### config.mk
export PLATFORM = ihp-sg13g2
export DESIGN_NAME = rx_cmd_ctrl
export DESIGN_NICKNAME = d
export VERILOG_FILES = /design/src/rtl/rx_cmd_ctrl.sv
export SDC_FILE = /design/constraint.sdc
export NUM_CORES = 1
export LEC_CHECK = 0
export BUFFER_PORTS_ARGS = -buffer_cell sg13g2_buf_2
export CORE_MARGIN = 17
export CORE_UTILIZATION = 58
export DETAILED_ROUTE_END_ITERATION = 12
export GPL_TIMING_DRIVEN = 0
export PLACE_DENSITY = 0.87
export SLEW_MARGIN = 20
export SYNTH_ARGS = -nofsm -noshare
export SYNTH_HDL_FRONTEND = slang
export SYNTH_SLANG_ARGS = --single-unit
### constraint.sdc
create_clock -name CLK -period 1.5 [get_ports CLK]
set_input_delay 0.225 -clock CLK [delete_from_list [all_inputs] [get_ports CLK]]
set_output_delay 0.225 -clock CLK [all_outputs]
set_load 0.02 [all_outputs]
### src/rtl/rx_cmd_ctrl.sv
// rtl/rx_cmd_ctrl.sv - receive-side command sequencer: byte frames to regfile/ALU control and TX bytes
// Optional inter-byte timeout enabled by defining CMD_TIMEOUT_EN.
module rx_cmd_ctrl #(
  parameter int DATA_WIDTH  = 8,
  parameter int ADDR_WIDTH  = 4,
  parameter int ALU_W       = 16,
  parameter int TIMEOUT_CYC = 1024
) (
  input  logic                  CLK,
  input  logic                  RST,
  input  logic [DATA_WIDTH-1:0] RX_P_DATA,
  input  logic                  RX_D_VLD,
  input  logic [DATA_WIDTH-1:0] RdData,
  input  logic                  RdData_Vld,
  input  logic [ALU_W-1:0]      ALU_OUT,
  input  logic                  ALU_OUT_VLD,
  input  logic                  FIFO_FULL,
  output logic                  WrEn,
  output logic                  RdEn,
  output logic [ADDR_WIDTH-1:0] Address,
  output logic [DATA_WIDTH-1:0] WrData,
  output logic                  ALU_EN,
  output logic [3:0]            ALU_FUN,
  output logic                  CLK_EN,
  output logic [DATA_WIDTH-1:0] TX_P_DATA,
  output logic                  TX_D_VLD,
  output logic                  CMD_ERR
);

  localparam logic [DATA_WIDTH-1:0] OP_WR     = DATA_WIDTH'(8'hAA);
  localparam logic [DATA_WIDTH-1:0] OP_RD     = DATA_WIDTH'(8'hBB);
  localparam logic [DATA_WIDTH-1:0] OP_ALU_OP = DATA_WIDTH'(8'hCC);
  localparam logic [DATA_WIDTH-1:0] OP_ALU    = DATA_WIDTH'(8'hDD);

  typedef enum logic [3:0] {
    S_IDLE, S_WR_ADDR, S_WR_DATA, S_RD_ADDR, S_RD_WAIT, S_ALU_A,
    S_ALU_B, S_ALU_FUN, S_ALU_WAIT, S_TX_BYTE0, S_TX_BYTE1
  } state_t;

  state_t                state_q, state_d;
  logic [ADDR_WIDTH-1:0] addr_q, addr_d;
  logic [ALU_W-1:0]      rslt_q, rslt_d;
  logic                  single_q, single_d;

  logic                  wr_en_d, rd_en_d, alu_en_d, clk_en_d, tx_vld_d;
  logic [ADDR_WIDTH-1:0] address_d;
  logic [DATA_WIDTH-1:0] wr_data_d, tx_data_d;
  logic [3:0]            alu_fun_d;
  logic                  timeout;

`ifdef CMD_TIMEOUT_EN
  localparam int CW = $clog2(TIMEOUT_CYC) + 1;
  logic [CW-1:0] cnt_q, cnt_d;
  logic          timed;
  logic          err_q;

  // Only the byte-collecting states are timed; waits on regfile/ALU/FIFO are not.
  always_comb begin
    timed   = state_q inside {S_WR_ADDR, S_WR_DATA, S_RD_ADDR, S_ALU_A, S_ALU_B, S_ALU_FUN};
    timeout = timed && !RX_D_VLD && (cnt_q == CW'(TIMEOUT_CYC - 1));
    cnt_d   = '0;
    if (timed && !RX_D_VLD && !timeout) cnt_d = cnt_q + CW'(1);
  end

  always_ff @(posedge CLK or negedge RST) begin
    if (!RST) begin
      cnt_q <= '0;
      err_q <= 1'b0;
    end else begin
      cnt_q <= cnt_d;
      err_q <= timeout;
    end
  end

  assign CMD_ERR = err_q;
`else
  assign timeout = 1'b0;
  assign CMD_ERR = 1'b0;
`endif

  always_comb begin
    state_d   = state_q;
    addr_d    = addr_q;
    rslt_d    = rslt_q;
    single_d  = single_q;
    wr_en_d   = 1'b0;
    rd_en_d   = 1'b0;
    tx_vld_d  = 1'b0;
    address_d = Address;
    wr_data_d = WrData;
    alu_fun_d = ALU_FUN;
    alu_en_d  = ALU_EN;
    clk_en_d  = CLK_EN;
    tx_data_d = TX_P_DATA;

    unique case (state_q)
      S_IDLE: if (RX_D_VLD) begin
        case (RX_P_DATA)
          OP_WR:     state_d = S_WR_ADDR;
          OP_RD:     state_d = S_RD_ADDR;
          OP_ALU_OP: state_d = S_ALU_A;
          OP_ALU:    state_d = S_ALU_FUN;
          default:   state_d = S_IDLE;
        endcase
      end
      S_WR_ADDR: if (RX_D_VLD) begin
        addr_d  = RX_P_DATA[ADDR_WIDTH-1:0];
        state_d = S_WR_DATA;
      end
      S_WR_DATA: if (RX_D_VLD) begin
        wr_en_d   = 1'b1;
        address_d = addr_q;
        wr_data_d = RX_P_DATA;
        state_d   = S_IDLE;
      end
      S_RD_ADDR: if (RX_D_VLD) begin
        rd_en_d   = 1'b1;
        address_d = RX_P_DATA[ADDR_WIDTH-1:0];
        state_d   = S_RD_WAIT;
      end
      S_RD_WAIT: if (RdData_Vld) begin
        rslt_d   = ALU_W'(RdData);
        single_d = 1'b1;
        state_d  = S_TX_BYTE0;
      end
      S_ALU_A: if (RX_D_VLD) begin
        wr_en_d   = 1'b1;
        address_d = ADDR_WIDTH'(0);
        wr_data_d = RX_P_DATA;
        state_d   = S_ALU_B;
      end
      S_ALU_B: if (RX_D_VLD) begin
        wr_en_d   = 1'b1;
        address_d = ADDR_WIDTH'(1);
        wr_data_d = RX_P_DATA;
        state_d   = S_ALU_FUN;
      end
      S_ALU_FUN: if (RX_D_VLD) begin
        alu_fun_d = RX_P_DATA[3:0];
        alu_en_d  = 1'b1;
        clk_en_d  = 1'b1;
        state_d   = S_ALU_WAIT;
      end
      S_ALU_WAIT: if (ALU_OUT_VLD) begin
        rslt_d   = ALU_OUT;
        single_d = 1'b0;
        alu_en_d = 1'b0;
        clk_en_d = 1'b0;
        state_d  = S_TX_BYTE0;
      end
      // TX strobes only go out while the FIFO has room; otherwise hold position.
      S_TX_BYTE0: if (!FIFO_FULL) begin
        tx_vld_d  = 1'b1;
        tx_data_d = rslt_q[DATA_WIDTH-1:0];
        state_d   = single_q ? S_IDLE : S_TX_BYTE1;
      end
      S_TX_BYTE1: if (!FIFO_FULL) begin
        tx_vld_d  = 1'b1;
        tx_data_d = rslt_q[ALU_W-1:DATA_WIDTH];
        state_d   = S_IDLE;
      end
      default: state_d = S_IDLE;
    endcase

    if (timeout) state_d = S_IDLE;
  end

  always_ff @(posedge CLK or negedge RST) begin
    if (!RST) begin
      state_q   <= S_IDLE;
      addr_q    <= '0;
      rslt_q    <= '0;
      single_q  <= 1'b0;
      WrEn      <= 1'b0;
      RdEn      <= 1'b0;
      Address   <= '0;
      WrData    <= '0;
      ALU_EN    <= 1'b0;
      ALU_FUN   <= '0;
      CLK_EN    <= 1'b0;
      TX_P_DATA <= '0;
      TX_D_VLD  <= 1'b0;
    end else begin
      state_q   <= state_d;
      addr_q    <= addr_d;
      rslt_q    <= rslt_d;
      single_q  <= single_d;
      WrEn      <= wr_en_d;
      RdEn      <= rd_en_d;
      Address   <= address_d;
      WrData    <= wr_data_d;
      ALU_EN    <= alu_en_d;
      ALU_FUN   <= alu_fun_d;
      CLK_EN    <= clk_en_d;
      TX_P_DATA <= tx_data_d;
      TX_D_VLD  <= tx_vld_d;
    end
  end

endmodule
==> impl_metrics.csv <==
group,metric,value,unit
die,coreArea,7720,um^2
setup_path,cp_max_fo,8,
yosys,ys.flop_type,"dfrbpq_1",
clocking,cts_max_path_buffers,2,
global_route,grt_pass1_wl,13700,um
routing,vias_per_cell,5.91,
routing,drtPass1Iterations,4,
clocking,cts_resized,1,
clocking,cts.sinks,53,
setup_path,reg2reg_slack,0.08,ns
layout,layout_commonest_cell,"buf_2",
sta,fmax,0.704,GHz
setup_path,cp-end-kind,"flip-flop",
yosys,netlist_instances,219,
job,cap_violations,0,
routing,wl_per_cell,27.7,um
sta,post-route-min-period,1.42,ns
setup_path,setup.worst_path.class,"reg -> reg",
clocking,numCtsBuffers,9,
setup_path,arrival,1.53,ns
sta,finalHoldViolations,0,
pwr,p_per_area,962,nW/um^2
global_route,first_global_vias,2021,
yosys,synthesis.area,4630,um^2
clocking,cts-root-buf,"buf_4",
setup_path,setup.worst_path.end,"rslt_q[12]",
global_route,antenna_found_initial,0,
sta,setup_viol,0,
routing,num_vias,1861,
die,ioPinCount,68,
layout,area_growth,19.0,%
pwr,p_leak,174,nW
setup_path,cp-startpoint,"state_q[2]",
yosys,synth-seq-area-share,56.1,%
die,die-area,15200,um^2
layout,final.fill_count,348,
global_route,track_usage,8.09,%
die,die_w,123,um
sta,rsz0062_at_grt,"false",
routing,drcViolationCount,0,
die,nWellTaps,0,
layout,utilization,71.4,%
clocking,clock_latency,0.23,ns
setup_path,critPathLaunchType,"flip-flop",
layout,n_antenna_cell,0,
yosys,synth_fp_nets,257,
place,port_buffers,66,
yosys,synth-warning-count,1,
sta,period_share,94.8,%
yosys,ys_types,30,
yosys,synth_seq_cells,53,
setup_path,r2r_start,"state_q[2]",
layout,drive_above_1_share,31.1,%
die,die_h,123,um
layout,final_nets,352,
clocking,cts_setup_buffers,0,
clocking,clkSlewWorstSetupHoldPaths,0.05,ns
pwr,ir_worst_vdd,0.0113,V
layout,final_cell_mix,"buf_2, dfrbpq_1, mux2_1",
setup_path,rr_worst_depth,8,
routing,wirelength,8710,um
place,finalWeightedCongestion,0.492,
place,dp_hpwl,6820,um
hold_path,hp-class,"in -> reg",
sta,skew,0.00442,ns
sta,fin_tns_setup,0,ns
global_route,grt_overflow_total,0,
sta,drv_fanout,0,
sta,slew_violations,0,
die,rows,23,
routing,final_antenna_net_count,0,
routing,drt_iter0_drc,83,
setup_path,reg2reg_to,"rslt_q[12]",
sta,tightest_slew,0.282,ns
clocking,holdBufCountCts,0,
clocking,htreeDepth,3,
die,start_util,60.0,%
global_route,grt_max_degree,9,
clocking,cts_tree,"done",
setup_path,worstPathRequired,1.61,ns
status,status,"finished, final reports clean",
yosys,synth.avg_cell_area,21.1,um^2
sta,slew_headroom,88.7,%
[worst max-delay path, cell delays in order (launching register included)]
cell and delay, ns:
dfrbpq_1 0.26, nor2b_2 0.15, nand2_1 0.08, buf_4 0.09, buf_1 0.20, nor2_2 0.12
buf_1 0.21, a22oi_1 0.14, inv_1 0.05
[routing by layer]
layer	GRT usage [%]	vias up	wire, um
Metal1	-	990	-
Metal2	22.8	835	5130
Metal3	11.2	36	3410
Metal4	0	0	178
Metal5	0	-	0
[stage by stage]
stage | power (mW) | cell area [um^2] | hold slack, ns | setup slack [ns] | instances
6_report | 5.30 | 5510 | 0.183 | 0.0786 | 315
5_1_grt | 5.56 | 5510 | 0.168 | 0.00446 | 315
4_1_cts | 5.32 | 5510 | 0.172 | 0.0953 | 315
3_5_place_dp | 4.79 | 5360 | 0.292 | 0.0240 | 303
3_3_place_gp | 4.68 | 5230 | 0.286 | 0.395 | 285
2_1_floorplan | 4.20 | 4630 | 0.277 | 0.521 | 219
[cells in the mapped netlist, types with 2 or more instances]
cell / n / area share, %
xnor2_1: 2 / 0.63
nand2b_1: 4 / 0.78
and2_1: 3 / 0.59
o21ai_1: 8 / 1.6
a21oi_1: 9 / 1.8
and4_1: 2 / 0.63
nor2_1: 7 / 1.1
nor2b_2: 3 / 0.82
inv_1: 15 / 1.8
nor2b_1: 6 / 1.2
buf_1: 2 / 0.31
buf_2: 4 / 0.78
nor2_2: 6 / 1.4
dfrbpq_1: 53 / 56
buf_4: 3 / 0.94
buf_8: 2 / 1.0
mux2_1: 52 / 20
a22oi_1: 17 / 4.0
nand2_1: 10 / 1.6
[worst min-delay path by stage]
stage	from	end	slack, ns	cells past startpoint
6_report	ALU_OUT[8]	rslt_q[8]	0.18	3
5_1_grt	ALU_OUT[15]	rslt_q[15]	0.17	3
4_1_cts	ALU_OUT[8]	rslt_q[8]	0.17	3
3_5_place_dp	rslt_q[13]	rslt_q[13]	0.29	2
3_3_place_gp	rslt_q[15]	rslt_q[15]	0.29	2
2_1_floorplan	rslt_q[10]	rslt_q[10]	0.28	2
[logic make-up after synthesis]
logic type	synth area share (%)
compound gates	7.90
xor+xnor	0.941
buf+inv	4.82
flops	56.1
mux	20.4
other cells	0.157
simple gates	9.72
[power breakdown]
group | internal, mW | total, mW | switching, mW
registers | 2.76 | 2.98 | 0.225
logic | 0.926 | 1.79 | 0.867
clock network | 0.227 | 0.525 | 0.297
[registers in the layout, indices dropped and copies added (netlist names)]
signal	count
ALU_FUN	4
Address	4
CLK_EN	1
RdEn	1
TX_D_VLD	1
TX_P_DATA	8
WrData	8
WrEn	1
addr_q	4
rslt_q	16
single_q	1
state_q	4
[layout make-up]
| cell class | instances | area, um^2 | share of cell area [%] |
|---|---|---|---|
| Clock inverter | 3 | 16.3 | 0.296 |
| Buffer | 11 | 142 | 2.57 |
| Clock buffer | 9 | 131 | 2.37 |
| Multi-Input combinational cell | 139 | 1800 | 32.7 |
| Timing Repair Buffer | 84 | 733 | 13.3 |
| Inverter | 15 | 81.6 | 1.48 |
| Tie cell | 1 | 7.26 | 0.132 |
| Sequential cell | 53 | 2600 | 47.1 |
(Power assumes the default switching activity.)
